## src/rtl/dmem_arbiter_if.sv

```systemverilog
// dmem_arbiter_if: requester handshakes, CPU stall and the shared data-memory port
interface dmem_arbiter_if #(
  parameter int DATA_WIDTH = 32,
  parameter int ADDR_WIDTH = 32
);
  logic req0_valid, req0_we, req0_ready, rsp0_valid;
  logic req1_valid, req1_we, req1_ready, rsp1_valid;
  logic [ADDR_WIDTH-1:0] req0_addr, req1_addr, mem_addr;
  logic [DATA_WIDTH-1:0] req0_wdata, req1_wdata, rsp0_rdata, rsp1_rdata, mem_wdata, mem_rdata;
  logic cpu_stall, mem_en, mem_we;
  modport slave (
    input  req0_valid, req0_we, req0_addr, req0_wdata,
    input  req1_valid, req1_we, req1_addr, req1_wdata, mem_rdata,
    output req0_ready, rsp0_valid, rsp0_rdata, req1_ready, rsp1_valid, rsp1_rdata,
    output cpu_stall, mem_en, mem_we, mem_addr, mem_wdata
  );
  modport master (
    output req0_valid, req0_we, req0_addr, req0_wdata,
    output req1_valid, req1_we, req1_addr, req1_wdata, mem_rdata,
    input  req0_ready, rsp0_valid, rsp0_rdata, req1_ready, rsp1_valid, rsp1_rdata,
    input  cpu_stall, mem_en, mem_we, mem_addr, mem_wdata
  );
endinterface

```

## src/rtl/dmem_arbiter.sv

```systemverilog
// dmem_arbiter: round-robin arbiter of a CPU and a loader port onto one fixed-latency data memory
module dmem_arbiter #(
  parameter int DATA_WIDTH  = 32,
  parameter int ADDR_WIDTH  = 32,
  parameter int MEM_LATENCY = 2
) (
  input logic clk,
  input logic rst,
  dmem_arbiter_if.slave bus
);
  typedef enum logic [1:0] {IDLE, ISSUE, WAIT, RESP} state_t;
  state_t state_q, state_d;
  logic gnt_q, gnt_d, last_gnt_q, last_gnt_d, we_q, we_d;
  logic [1:0] cnt_q, cnt_d;
  logic [ADDR_WIDTH-1:0] addr_q, addr_d;
  logic [DATA_WIDTH-1:0] wdata_q, wdata_d, rdata0_q, rdata0_d, rdata1_q, rdata1_d;
  logic pick1, acc0, acc1;
  // on a tie the requester that lost the previous grant wins
  assign pick1 = bus.req1_valid && (!bus.req0_valid || !last_gnt_q);
  assign acc0 = bus.req0_valid && bus.req0_ready;
  assign acc1 = bus.req1_valid && bus.req1_ready;
  always_ff @(posedge clk) begin
    if (rst) begin
      state_q <= IDLE;
      gnt_q <= 1'b0;
      last_gnt_q <= 1'b1;
      we_q <= 1'b0;
      cnt_q <= '0;
      addr_q <= '0;
      wdata_q <= '0;
      rdata0_q <= '0;
      rdata1_q <= '0;
    end else begin
      state_q <= state_d;
      gnt_q <= gnt_d;
      last_gnt_q <= last_gnt_d;
      we_q <= we_d;
      cnt_q <= cnt_d;
      addr_q <= addr_d;
      wdata_q <= wdata_d;
      rdata0_q <= rdata0_d;
      rdata1_q <= rdata1_d;
    end
  end
  always_comb begin
    state_d = state_q;
    gnt_d = gnt_q;
    last_gnt_d = last_gnt_q;
    we_d = we_q;
    cnt_d = cnt_q;
    addr_d = addr_q;
    wdata_d = wdata_q;
    rdata0_d = rdata0_q;
    rdata1_d = rdata1_q;
    case (state_q)
      IDLE: if (acc0 || acc1) begin
        state_d = ISSUE;
        gnt_d = acc1;
        last_gnt_d = acc1;
        we_d = acc1 ? bus.req1_we : bus.req0_we;
        addr_d = acc1 ? bus.req1_addr : bus.req0_addr;
        wdata_d = acc1 ? bus.req1_wdata : bus.req0_wdata;
      end
      ISSUE: begin
        state_d = WAIT;
        cnt_d = 2'(MEM_LATENCY - 1);
      end
      WAIT: if (cnt_q == '0) begin
        state_d = RESP;
        rdata0_d = gnt_q ? rdata0_q : (we_q ? '0 : bus.mem_rdata);
        rdata1_d = gnt_q ? (we_q ? '0 : bus.mem_rdata) : rdata1_q;
      end else begin
        cnt_d = cnt_q - 2'd1;
      end
      default: state_d = IDLE;
    endcase
  end
  always_comb begin
    bus.req0_ready = !rst && state_q == IDLE && bus.req0_valid && !pick1;
    bus.req1_ready = !rst && state_q == IDLE && pick1;
    bus.cpu_stall = bus.req0_valid && !bus.req0_ready;
    bus.mem_en = !rst && state_q == ISSUE;
    bus.mem_we = bus.mem_en && we_q;
    bus.mem_addr = addr_q;
    bus.mem_wdata = wdata_q;
    bus.rsp0_valid = !rst && state_q == RESP && !gnt_q;
    bus.rsp1_valid = !rst && state_q == RESP && gnt_q;
    bus.rsp0_rdata = rdata0_q;
    bus.rsp1_rdata = rdata1_q;
  end
endmodule

```

## src/flat_wrapper.sv

```systemverilog
// flat-port wrapper written by rule: the top's interface ports become plain ports
module dmem_arbiter_flat 
#(
  parameter int DATA_WIDTH  = 32,
  parameter int ADDR_WIDTH  = 32,
  parameter int MEM_LATENCY = 2
)
  (clk, rst, bus_req0_valid, bus_req0_we, bus_req0_addr, bus_req0_wdata, bus_req1_valid, bus_req1_we, bus_req1_addr, bus_req1_wdata, bus_mem_rdata, bus_req0_ready, bus_rsp0_valid, bus_rsp0_rdata, bus_req1_ready, bus_rsp1_valid, bus_rsp1_rdata, bus_cpu_stall, bus_mem_en, bus_mem_we, bus_mem_addr, bus_mem_wdata);
  dmem_arbiter_if #(.DATA_WIDTH(DATA_WIDTH), .ADDR_WIDTH(ADDR_WIDTH)) bus_i ();
  input logic clk;
  input logic rst;
  input wire logic [$bits(bus_i.req0_valid)-1:0] bus_req0_valid;
  input wire logic [$bits(bus_i.req0_we)-1:0] bus_req0_we;
  input wire logic [$bits(bus_i.req0_addr)-1:0] bus_req0_addr;
  input wire logic [$bits(bus_i.req0_wdata)-1:0] bus_req0_wdata;
  input wire logic [$bits(bus_i.req1_valid)-1:0] bus_req1_valid;
  input wire logic [$bits(bus_i.req1_we)-1:0] bus_req1_we;
  input wire logic [$bits(bus_i.req1_addr)-1:0] bus_req1_addr;
  input wire logic [$bits(bus_i.req1_wdata)-1:0] bus_req1_wdata;
  input wire logic [$bits(bus_i.mem_rdata)-1:0] bus_mem_rdata;
  output wire logic [$bits(bus_i.req0_ready)-1:0] bus_req0_ready;
  output wire logic [$bits(bus_i.rsp0_valid)-1:0] bus_rsp0_valid;
  output wire logic [$bits(bus_i.rsp0_rdata)-1:0] bus_rsp0_rdata;
  output wire logic [$bits(bus_i.req1_ready)-1:0] bus_req1_ready;
  output wire logic [$bits(bus_i.rsp1_valid)-1:0] bus_rsp1_valid;
  output wire logic [$bits(bus_i.rsp1_rdata)-1:0] bus_rsp1_rdata;
  output wire logic [$bits(bus_i.cpu_stall)-1:0] bus_cpu_stall;
  output wire logic [$bits(bus_i.mem_en)-1:0] bus_mem_en;
  output wire logic [$bits(bus_i.mem_we)-1:0] bus_mem_we;
  output wire logic [$bits(bus_i.mem_addr)-1:0] bus_mem_addr;
  output wire logic [$bits(bus_i.mem_wdata)-1:0] bus_mem_wdata;
  assign bus_i.req0_valid = bus_req0_valid;
  assign bus_i.req0_we = bus_req0_we;
  assign bus_i.req0_addr = bus_req0_addr;
  assign bus_i.req0_wdata = bus_req0_wdata;
  assign bus_i.req1_valid = bus_req1_valid;
  assign bus_i.req1_we = bus_req1_we;
  assign bus_i.req1_addr = bus_req1_addr;
  assign bus_i.req1_wdata = bus_req1_wdata;
  assign bus_i.mem_rdata = bus_mem_rdata;
  assign bus_req0_ready = bus_i.req0_ready;
  assign bus_rsp0_valid = bus_i.rsp0_valid;
  assign bus_rsp0_rdata = bus_i.rsp0_rdata;
  assign bus_req1_ready = bus_i.req1_ready;
  assign bus_rsp1_valid = bus_i.rsp1_valid;
  assign bus_rsp1_rdata = bus_i.rsp1_rdata;
  assign bus_cpu_stall = bus_i.cpu_stall;
  assign bus_mem_en = bus_i.mem_en;
  assign bus_mem_we = bus_i.mem_we;
  assign bus_mem_addr = bus_i.mem_addr;
  assign bus_mem_wdata = bus_i.mem_wdata;
  dmem_arbiter #(.DATA_WIDTH(DATA_WIDTH), .ADDR_WIDTH(ADDR_WIDTH), .MEM_LATENCY(MEM_LATENCY)) u_core (.clk(clk), .rst(rst), .bus(bus_i));
endmodule
```

## config.mk

```make
export PLATFORM = ihp-sg13g2
export DESIGN_NAME = dmem_arbiter_flat
export DESIGN_NICKNAME = d
export VERILOG_FILES = /design/src/rtl/dmem_arbiter_if.sv /design/src/rtl/dmem_arbiter.sv /design/src/flat_wrapper.sv
export SDC_FILE = /design/constraint.sdc
export NUM_CORES = 1
export LEC_CHECK = 0
export BUFFER_PORTS_ARGS = -buffer_cell sg13g2_buf_2
export CAP_MARGIN = 30
export CORE_MARGIN = 20
export CORE_UTILIZATION = 46
export CTS_CLUSTER_SIZE = 7
export DETAILED_ROUTE_END_ITERATION = 8
export PLACE_DENSITY = 0.77
export SLEW_MARGIN = 40
export SYNTH_ARGS = -nofsm -noshare
export SYNTH_HDL_FRONTEND = slang
export SYNTH_SLANG_ARGS = --single-unit
```

## constraint.sdc

```tcl
create_clock -name clk -period 3.3 [get_ports clk]
set_clock_uncertainty 0.05 [all_clocks]
set_input_delay 0.165 -clock clk [delete_from_list [all_inputs] [get_ports clk]]
set_output_delay 0.165 -clock clk [all_outputs]
set_load 0.02 [all_outputs]
```

Word level (Yosys, flattened, before mapping)

Index checks and enable logic that the tools add are counted.

Logic and storage cells: 55
Register bits: 135
Input bits: 166

Equal/unequal tests: 6
$add $sub $neg: 1
Multiplexer cells: 9
Bitwise operators: 1
Reductions and logical operators: 29

Operators with widths:

| kind                | number |
|---|---|
| $mux 32             | 3 |
| $logic_and 1x1->1   | 13 |
| $logic_not 1->1     | 6 |
| $mux 2              | 3 |
| $pmux 2 s3          | 1 |
| $reduce_and 2->1    | 3 |
| $reduce_and 3->1    | 2 |
| $eq 2x2->1 const B  | 2 |
| $logic_not 2->1     | 2 |
| $ne 2x1->1 const B  | 2 |
| $pmux 2 s2          | 1 |
| $eq 2x1->1 const B  | 1 |
| $logic_or 1x1->1    | 2 |
| $ne 2x2->1 const B  | 1 |
| $reduce_bool 2->1   | 1 |
| $sub 2x1->2 const B | 1 |
| $mux 1              | 1 |
| $not 1->1           | 1 |

Longest topological paths before layout

Gate-level depths: netlist (run 1).

Depth after elaboration: 9
Depth in mapped cells: 9

Least setup slack after synthesis (run 1)

No wires, ideal clock.

Kind: register to register
Start: reg u_core.state_q[0]
End: reg u_core.addr_q[21], in the netlist u_core.bus.mem_addr[21]
Slack: 2,252 ps
Library setup time: 124 ps
Data arrival time: 874 ps
Stages on the path, launching flop included: 10
Required time: 3,126 ps
Cells stage by stage: dfrbpq_1 > buf_8 > nor3_2 > nand3_1 > buf_4 > inv_4 > buf_16 > buf_16 > a21oi_1 > a21oi_1

Cells in the longest elaborated chain, start to end: 7

RTL lines:

| item                           | RTL line                                                   | source |
|---|---|---|
| start: declaration             | dmem_arbiter.sv:12                                         | `state_t state_q, state_d;` |
| start signal: assignment       | dmem_arbiter.sv:34                                         | `state_q <= state_d;` |
| $logic_not 2->1 (*)            | dmem_arbiter.sv:55, dmem_arbiter.sv:79, dmem_arbiter.sv:80 |  |
| $logic_and 1x1->1              | dmem_arbiter.sv:79, dmem_arbiter.sv:80                     |  |
| $logic_and 1x1->1 (2 in a row) | dmem_arbiter.sv:79                                         | `bus.req0_ready = !rst && state_q == IDLE && bus.req0_valid && !pick1;` |
| $logic_and 1x1->1              | dmem_arbiter.sv:20                                         | `assign acc0 = bus.req0_valid && bus.req0_ready;` |
| $logic_or 1x1->1               | dmem_arbiter.sv:56                                         | `IDLE: if (acc0 \|\| acc1) begin` |
| $reduce_and 2->1 (no line)     | n/a                                                        |  |
| end signal: assignment         | dmem_arbiter.sv:39                                         | `addr_q <= addr_d;` |
| end: declaration               | dmem_arbiter.sv:15                                         | `logic [ADDR_WIDTH-1:0] addr_q, addr_d;` |

Every way passes the cells marked *; elsewhere a longest branch is shown, timed or not.
A chain may end at the register's enable or synchronous reset.

Worst setup path in the final report (run 1)

Start: reg u_core.state_q[1]
End: reg u_core.addr_q[8], in the netlist u_core.bus.mem_addr[8]

The elaborated chain is that of the path after synthesis.

==> flow_summary.toml, run 1 <==
[finish]
layout_fillers = 1016
multi_input_area_um2 = 4610
nets = 1556
layout.area.seq_um2 = 6610
finalCoreUtilization_pct = 76.5
diodes = 0
synthToLayoutAreaGrowth_pct = 62.4
drive_gt1_share_pct = 28.0

[power]
leakage_nw = 575
seq_power_share_pct = 45.9
netSwitchingFraction_pct = 20.8
worst_ir_drop_vdd_v = 0.00588
pwr_density_cell_nw_per_um2 = 273
power.clock.fraction_pct = 38.1
p_int_mw = 4.26
totalPowerFinal_mw = 5.38
power_frac_comb_pct = 16.0
total_switching_power_mw = 1.12

[synth]
netlist.top_cell.by_area = "sg13g2_dfrbpq_1"
synthesis.area_per_instance_um2 = 16.7
synthDistinctLibCells = 25
syn_inst = 728
synth.yosys.seq_area_share_pct = 54.5
synth_largest_type_area_fraction_pct = 54.5
yosys_warnings = 1
netlist_area_um2 = 12100
synth_area_leaders = "sg13g2_dfrbpq_1, sg13g2_a21oi_1, sg13g2_nand2_1, sg13g2_o21ai_1, sg13g2_a21oi_2"
synth.ff_latch_count = 135

[die]
dieArea_um2 = 41000
floorplan.die.width_um = 202
rows = 42
tapcell.inserted = 0
core_um2 = 25800
starting_density_of_the_core_pct = 47.1
die_h_um = 202
design.portCount = 301

[drt]
wirelength_metal2_um = 19800
vias = 7611
metal3_wire_length_um = 16200
drt.antenna.violating_nets = 0
drt_pre_antenna_iters = 5
vias_per_cell = 5.46
routed_wl_um = 37900
initialDrtViolationCount = 489
drc = 0
route.detailed.wl_per_inst_um = 27.2
metal4WireLength_um = 1850

[global_route]
grt.total_usage_pct = 11.9
grt_pass1_wl_um = 56100
first_global_vias = 7618
grt_max_degree = 17
grt_antenna_before_repair = 0
gr-total-overflow = 0

[timing]
worst-slew-pin-transition_ns = 0.276
max-slew-margin-rel_pct = 89.0
final_period_minus_worst_setup_slack_ns = 2.17
max_fanout_violation_count = 1
setup_repair_after_global_routing_missed_its_margin = "false"
setup_tns_ns = 0
fmax_mhz = 460
period_share_pct = 65.9
hold_viol = 0
final-setup-viol-count = 0
slew_violations = 0

[status]
status = "finished, violations left"
failed_checks = "fanout limit"

[clock_network]
clockBufferDepth = 3
tritoncts.num_buffers = 49
cts_post_setup_buffers_inserted = 0
cts.root.buffer_cell = "sg13g2_buf_8"
clk_transition_reported_paths_ns = 0.02
tritoncts = "built"
clock_sinks = 135
worstSkewPairLatency_ns = 0.37
cts_h_tree_depth = 5

[placed_design]
gp_congestion = 0.631
hpwlAfterDp_um = 25900
port_buffers = 300

[setup_path]
worstPathRequired_ns = 3.50
path_max_fanout = 8
cp_launch_type = "flip-flop"
end_kind = "flip-flop"
critPathArrivalTime_ns = 2.37
critPathKind = "flip-flop to flip-flop"

[worst_hold_path]
min-delay-path-class = "primary input to flip-flop"

[run]
max_cap_violations = 0
==> critical path, stage by stage (launching register included) <==
cell,delay [ns]
sg13g2_dfrbpq_1,0.20
sg13g2_nor3_2,0.17
sg13g2_nand3_1,0.26
sg13g2_inv_4,0.09
sg13g2_buf_1,0.21
sg13g2_buf_1,0.26
sg13g2_buf_1,0.22
sg13g2_a21oi_1,0.12
sg13g2_a21oi_1,0.10
sg13g2_dlygate4sd3_1,0.38
==> cell families after synthesis <==
logic type / after synthesis / share of synthesized area, %
AO/OA/AOI/OAI: 264 / 21.5
XOR/XNOR: 1 / 0.120
flip-flops: 135 / 54.5
AND/OR/NAND/NOR: 258 / 16.4
buffers and inverters: 69 / 7.49
other: 1 / 0.0598
==> stage by stage <==
step | setup WS, ns | hold WS [ns] | cells | cell area [µm²]
after floorplan | 2.25 | 0.216 | 862 | 13100
after global placement | 1.61 | 0.236 | 1178 | 15500
after detailed placement | 1.53 | 0.240 | 1178 | 15500
after CTS | 1.19 | 0.00393 | 1389 | 19600
after global routing | 1.03 | 0.0243 | 1395 | 19700
final | 1.13 | 0.0108 | 1395 | 19700
==> cell usage after synthesis (all sizes together) <==
cell and n:
nor2 10, a21oi 197, o21ai 66, dfrbpq 135, nor4 1, a221oi 1, inv 3, xnor2 1
nor2b 37, nand3 1, nand2 197, and3 1, tiehi 1, nand2b 5, buf 66, and2 2
nor3 4
==> power groups by stage <==
stage               clock [mW]  sequential [mW]  combinational (mW)
global route              2.15             2.48               0.924
detailed placement           0             2.48               0.640
CTS                       2.06             2.47               0.822
global placement             0             2.48               0.633
floorplan                    0             2.54               0.347
finish                    2.05             2.47               0.859
==> registers in the layout (all words and copies together), names as in the netlist <==
name                   count
u_core.cnt_q               2
u_core.we_q                1
u_core.bus.mem_wdata      32
u_core.bus.rsp0_rdata     32
u_core.bus.rsp1_rdata     32
u_core.gnt_q               1
u_core.last_gnt_q          1
u_core.state_q             2
u_core.bus.mem_addr       32
==> cell usage in the layout (no fill, tap or decap), types with 2 or more instances in the layout <==
| cell type | n |
|---|---|
| sg13g2_buf_2 | 300 |
| sg13g2_nand2_1 | 197 |
| sg13g2_dlygate4sd3_1 | 161 |
| sg13g2_a21oi_1 | 159 |
| sg13g2_dfrbpq_1 | 135 |
| sg13g2_tiehi | 135 |
| sg13g2_buf_1 | 82 |
| sg13g2_o21ai_1 | 66 |
| sg13g2_a21oi_2 | 38 |
| sg13g2_nor2b_1 | 36 |
| sg13g2_buf_8 | 33 |
| sg13g2_buf_16 | 16 |
| sg13g2_nor2_1 | 10 |
| sg13g2_inv_1 | 9 |
| sg13g2_nand2b_1 | 5 |
| sg13g2_nor3_2 | 2 |
| sg13g2_and2_1 | 2 |
| sg13g2_nor3_1 | 2 |
==> layer usage <==
layer   track usage, %  share of wire (%)  up-vias
Metal1               -                  -     3743
Metal2            30.9                 52     3575
Metal3            18.0                 43      289
Metal4           0.365                4.9        4
Metal5               0              0.079        -
==> path summary, 6_finish.rpt <==
check / startpoint / endpoint / slack, ns / depth (start not counted)
max reg2reg: u_core.state_q[1] / u_core.bus.mem_addr[8] / 1.13 / 9
min reg2reg: u_core.bus.rsp0_rdata[14] / u_core.bus.rsp0_rdata[14] / 0.24 / 2
max: u_core.state_q[1] / u_core.bus.mem_addr[8] / 1.13 / 9
min: bus_req1_valid / u_core.last_gnt_q / 0.01 / 3
==> area by class of cell <==
| cell class | count | area share (%) |
|---|---|---|
| flip-flops and latches | 135 | 33.5 |
| repair buffers | 543 | 30.2 |
| multi-input cells | 523 | 23.4 |
| clock buffers | 49 | 7.63 |
| tie cells | 135 | 4.97 |
| clock inverters | 7 | 0.193 |
| inverters | 3 | 0.110 |
==> repair_timing <==
action,in CTS,in global routing
gates resized for setup,0,0
endpoints found under the hold margin,102,7
hold buffers,155,6
Note: power is estimated with default switching activity, not from simulation.
==> run 2, diff against run 1 <==
Clock period 3.3 ns to 2.2 ns, I/O delays scaled along.
==> run 2 against run 1 <==
  * Sequential share of layout area is 0.21 points lower
  * Setup slack worse by 0.95 ns
  * Core utilization is 0.47 points higher
  * Critical endpoint is now u_core.bus.mem_wdata[21]
  * Cell count is 0.57% higher
  * Highest routed layer unchanged
  * Cell area is 0.62% higher
  * Clock power is 52% higher
  * The run still ends with fanout limit unresolved
  * Via count is 2.9% higher
  * Die area stayed put
==> flow_summary.toml, run 2 (same netlist as run 1, synthesis figures left out) <==
[clock_network]
cts.root.buffer_cell = "sg13g2_buf_8"
tritoncts.num_buffers = 49
cts_post_setup_buffers_inserted = 0
clockBufferDepth = 3
clock_sinks = 135
worstSkewPairLatency_ns = 0.36
tritoncts = "built"
clk_transition_reported_paths_ns = 0.02
cts_h_tree_depth = 5

[timing]
max_fanout_violation_count = 1
worst-slew-pin-transition_ns = 0.397
max-slew-margin-rel_pct = 84.2
fin_hold_ws_ns = 0.244
final-setup-viol-count = 0
setup_repair_after_global_routing_missed_its_margin = "false"
setup_tns_ns = 0
hold_viol = 0
slew_violations = 0
final_period_minus_worst_setup_slack_ns = 2.02
fmax_mhz = 495
period_share_pct = 91.9

[finish]
drive_gt1_share_pct = 28.4
nets = 1564
diodes = 0
synthToLayoutAreaGrowth_pct = 63.4
postLayoutCellArea_um2 = 19800
mostFrequentLayoutCells = "sg13g2_buf_2, sg13g2_nand2_1, sg13g2_dlygate4sd3_1"
most_common_cell_after_layout_fill_and_taps_aside = "sg13g2_buf_2"

[die]
core_um2 = 25800
tapcell.inserted = 0
die_h_um = 202
rows = 42
dieArea_um2 = 41000
design.portCount = 301
starting_density_of_the_core_pct = 47.1
floorplan.die.width_um = 202

[global_route]
gr-total-overflow = 0
grt_antenna_before_repair = 0
grt_max_degree = 17
grt_pass1_wl_um = 60300
first_global_vias = 7914
grt.total_usage_pct = 13.0

[power]
leakage_nw = 579
worst_ir_drop_vdd_v = 0.00512
total_switching_power_mw = 1.74
power_frac_comb_pct = 16.3
power.clock.fraction_pct = 38.2
netSwitchingFraction_pct = 21.4
pwr_density_cell_nw_per_um2 = 411
p_int_mw = 6.40
seq_power_share_pct = 45.5

[drt]
drt_pre_antenna_iters = 4
metal4WireLength_um = 2360
vias_per_cell = 5.58
drc = 0
route.detailed.wl_per_inst_um = 28.9
routed_wl_um = 40600
drt.antenna.violating_nets = 0
wirelength_metal2_um = 21500
metal3_wire_length_um = 16700
vias = 7829
initialDrtViolationCount = 475

[setup_path]
r2r-start = "u_core.state_q[1]"
r2r_worst_path_depth = 8
critPathArrivalTime_ns = 2.22
cp_launch_type = "primary input"
reg2reg_slack_ns = 0.19
path_max_fanout = 8
end_kind = "flip-flop"
worstPathRequired_ns = 2.40
setup.worst_path.start = "rst"
r2r-end = "u_core.bus.mem_wdata[21]"
critPathKind = "primary input to flip-flop"

[placed_design]
dpl_cell_area_um2 = 15600
port_buffers = 300
hpwlAfterDp_um = 26400
gp_congestion = 0.625

[worst_hold_path]
worstHoldEndpoint = "u_core.bus.rsp1_rdata[22]"
hold_start = "u_core.bus.rsp1_rdata[22]"
min-delay-path-class = "flip-flop to flip-flop"
hold_path_depth = 2

[run]
max_cap_violations = 0

[status]
failed_checks = "fanout limit"
status = "finished, violations left"
run 2: cell types whose count changed in the layout (fill, tap and decap cells not counted):
cell	previous run	this run
sg13g2_buf_8	33	34
sg13g2_buf_1	82	79
sg13g2_buf_2	300	306
sg13g2_dlygate4sd3_1	161	165
run 2: routing by layer:
layer | up-vias | track usage, % | part of all wire, %
Metal4 | 5 | 0.740 | 5.8
Metal1 | 3759 | - | -
Metal3 | 367 | 19.1 | 41
Metal2 | 3698 | 33.8 | 53
Metal5 | - | 0 | 0.017
run 2: what timing repair did:
item                      in CTS  in global routing
hold endpoints to repair     131                  0
resized for setup              0                  0
hold buffers                 165                  0
run 2: critical path, cell delays in order:
cell	delay, ns
sg13g2_dlygate4sd3_1	0.39
sg13g2_buf_2	0.10
sg13g2_nor3_2	0.12
sg13g2_nand3_1	0.33
sg13g2_inv_4	0.09
sg13g2_buf_2	0.17
sg13g2_buf_1	0.27
sg13g2_a21oi_1	0.15
sg13g2_a21oi_1	0.10
sg13g2_dlygate4sd3_1	0.38
run 2: final cells by class:
type | instances | area [µm²]
clock buffer | 49 | 1500
tie | 135 | 980
timing repair buffer | 551 | 6070
sequential | 135 | 6610
multi-input combinational | 523 | 4610
fill | 969 | 5920
clock inverter | 7 | 38.1
inverter | 3 | 21.8
run 2: power groups by stage:
stage | Clock [mW] | Combinational [mW] | Sequential, mW
6_report | 3.11 | 1.33 | 3.71
5_1_grt | 3.24 | 1.42 | 3.72
4_1_cts | 3.09 | 1.26 | 3.70
3_5_place_dp | 0 | 0.976 | 3.72
3_3_place_gp | 0 | 0.964 | 3.72
2_1_floorplan | 0 | 0.521 | 3.81
run 2: metrics by stage:
step	util, %	power [mW]	setup slack (ns)	instances
detailed placement	60.6	4.70	0.607	1182
CTS	77.0	8.05	0.235	1403
global placement	60.6	4.68	0.681	1182
finish	77.0	8.14	0.178	1403
global route	77.0	8.38	0.0368	1403
floorplan	-	4.33	1.15	862
run 2: how the worst max path moves through the flow:
stage / cells past startpoint / slack (ns) / endpoint
6_report: 10 / 0.18 / u_core.bus.mem_wdata[21]
5_1_grt: 8 / 0.04 / u_core.bus.mem_wdata[0]
4_1_cts: 9 / 0.23 / u_core.bus.mem_addr[8]
3_5_place_dp: 7 / 0.61 / u_core.bus.mem_wdata[0]
3_3_place_gp: 7 / 0.68 / u_core.bus.mem_wdata[21]
2_1_floorplan: 9 / 1.15 / u_core.bus.mem_addr[21]
==> run 3, diff against run 2 <==
Settings changed: CORE_UTILIZATION 46 to 40, PLACE_DENSITY 0.77 to 0.68.
==> run 3 against run 2 <==
  * The run still ends with fanout limit unresolved
  * Sequential cell count did not move
  * Die area is 12% higher
  * Combinational power is 3% lower
  * Global-route usage shrank 2.5 points
  * First-iteration DRC count fell by 25%
  * Cell count grew 0.36%
  * Clock power shrank 1%
  * Power is 1.1% lower
  * Non-clock buffer count increased by 5
==> flow_summary.toml, run 3 (same netlist as run 1, synthesis figures left out) <==
[status]
status = "finished, violations left"
failed_checks = "fanout limit"

[clock_network]
tritoncts = "built"
tritoncts.num_buffers = 49
cts.root.buffer_cell = "sg13g2_buf_8"
worstSkewPairLatency_ns = 0.36
clockBufferDepth = 3
clk_transition_reported_paths_ns = 0.03
clock_sinks = 135
cts_h_tree_depth = 5

[setup_path]
critPathKind = "flip-flop to flip-flop"
setup.worst_path.start = "u_core.state_q[1]"
r2r-end = "u_core.bus.mem_addr[20]"
critPathArrivalTime_ns = 2.12
worstPathRequired_ns = 2.40
r2r_worst_path_depth = 8
reg2reg_slack_ns = 0.28
r2r-start = "u_core.state_q[1]"
cp_launch_type = "flip-flop"
path_max_fanout = 8
end_kind = "flip-flop"

[drt]
route.detailed.wl_per_inst_um = 26.1
drt.antenna.violating_nets = 0
drc = 0
vias = 7305
initialDrtViolationCount = 356
routed_wl_um = 36700
vias_per_cell = 5.19
drt_pre_antenna_iters = 5

[die]
floorplan.die.width_um = 214
starting_density_of_the_core_pct = 41.1
core_um2 = 29600
die_h_um = 214
rows = 45
design.portCount = 301
tapcell.inserted = 0
dieArea_um2 = 45900

[run]
max_cap_violations = 0

[timing]
fmax_mhz = 520
max_fanout_violation_count = 1
final_period_minus_worst_setup_slack_ns = 1.92
slew_violations = 0
hold_viol = 0
final-setup-viol-count = 0
setup_repair_after_global_routing_missed_its_margin = "false"
setup_tns_ns = 0
period_share_pct = 87.4
worst-slew-pin-transition_ns = 0.271
max-slew-margin-rel_pct = 89.2

[placed_design]
gp_congestion = 0.621
port_buffers = 300
placed_cells_incl_taps = 1187
hpwlAfterDp_um = 26300

[global_route]
busiest_layer = "Metal2"
grt_antenna_before_repair = 0
gr-usage-metal3_pct = 16.4
grt_use_metal2_pct = 26.5
grt_max_degree = 17
gr-total-overflow = 0
grt_pass1_wl_um = 54400
grt.total_usage_pct = 10.5
first_global_vias = 7624
grt.metal4_usage_pct = 0.175

[worst_hold_path]
hold_start = "rst"
hold_path_depth = 3
min-delay-path-class = "primary input to flip-flop"
worstHoldEndpoint = "u_core.bus.rsp0_rdata[19]"

[finish]
nets = 1569
most_common_cell_after_layout_fill_and_taps_aside = "sg13g2_buf_2"
diodes = 0
synthToLayoutAreaGrowth_pct = 63.5
fin_cells = 1408
drive_gt1_share_pct = 28.1
mostFrequentLayoutCells = "sg13g2_buf_2, sg13g2_nand2_1, sg13g2_dlygate4sd3_1"
layout_fillers = 1389

[power]
pwr_density_cell_nw_per_um2 = 406
leakage_nw = 791
worst_ir_drop_vdd_v = 0.00968
run 3: final cells by class:
class	instances	area (µm²)	area share, %
Clock inverter	7	38.1	0.192
Timing Repair Buffer	556	6090	30.7
Sequential cell	135	6610	33.3
Inverter	3	21.8	0.110
Tie cell	135	980	4.94
Multi-Input combinational cell	523	4610	23.2
Clock buffer	49	1500	7.58
run 3: worst max path at each step:
stage	endpoint	slack, ns	depth (start not counted)
2_1_floorplan	u_core.bus.mem_addr[21]	1.15	9
3_3_place_gp	u_core.bus.mem_addr[23]	0.73	7
3_5_place_dp	u_core.bus.mem_addr[20]	0.68	7
4_1_cts	u_core.bus.mem_addr[20]	0.31	8
5_1_grt	u_core.bus.mem_addr[20]	0.18	8
6_report	u_core.bus.mem_addr[20]	0.28	8
run 3: metrics by stage:
step / setup slack (ns) / cell area [µm²] / power, mW / util (%) / hold slack [ns]
detailed placement: 0.684 / 15600 / 4.70 / 52.8 / 0.230
global route: 0.184 / 19900 / 8.34 / 67.2 / 0.0259
floorplan: 1.15 / 13100 / 4.33 / - / 0.161
global placement: 0.725 / 15600 / 4.69 / 52.8 / 0.229
CTS: 0.314 / 19900 / 8.06 / 67.2 / 0.00769
finish: 0.278 / 19900 / 8.06 / 67.2 / 0.0253
run 3: report_power, final:
part / switching (mW) / internal [mW] / total [mW]
Clock: 0.905 / 2.16 / 3.07
Combinational: 0.665 / 0.621 / 1.29
Sequential: 0.0892 / 3.61 / 3.70
run 3: timing repair:
item | in CTS | in global routing
gates resized for setup | 0 | 0
setup buffers | 0 | 0
hold buffers | 165 | 0
hold endpoints to repair | 131 | 0
run 3: worst max-delay path, stage by stage (launching register included):
cell	delay [ns]
sg13g2_dfrbpq_1	0.21
sg13g2_nor3_2	0.17
sg13g2_nand3_1	0.25
sg13g2_inv_4	0.10
sg13g2_buf_2	0.16
sg13g2_buf_1	0.27
sg13g2_a21oi_2	0.11
sg13g2_a21oi_1	0.10
sg13g2_dlygate4sd3_1	0.38
run 3: layer usage:
metal,share of wire [%],wire [µm],vias to the layer above
Metal1,-,-,3768
Metal2,52,19200,3350
Metal3,45,16400,187
Metal4,2.8,1040,0
Metal5,0,0,-
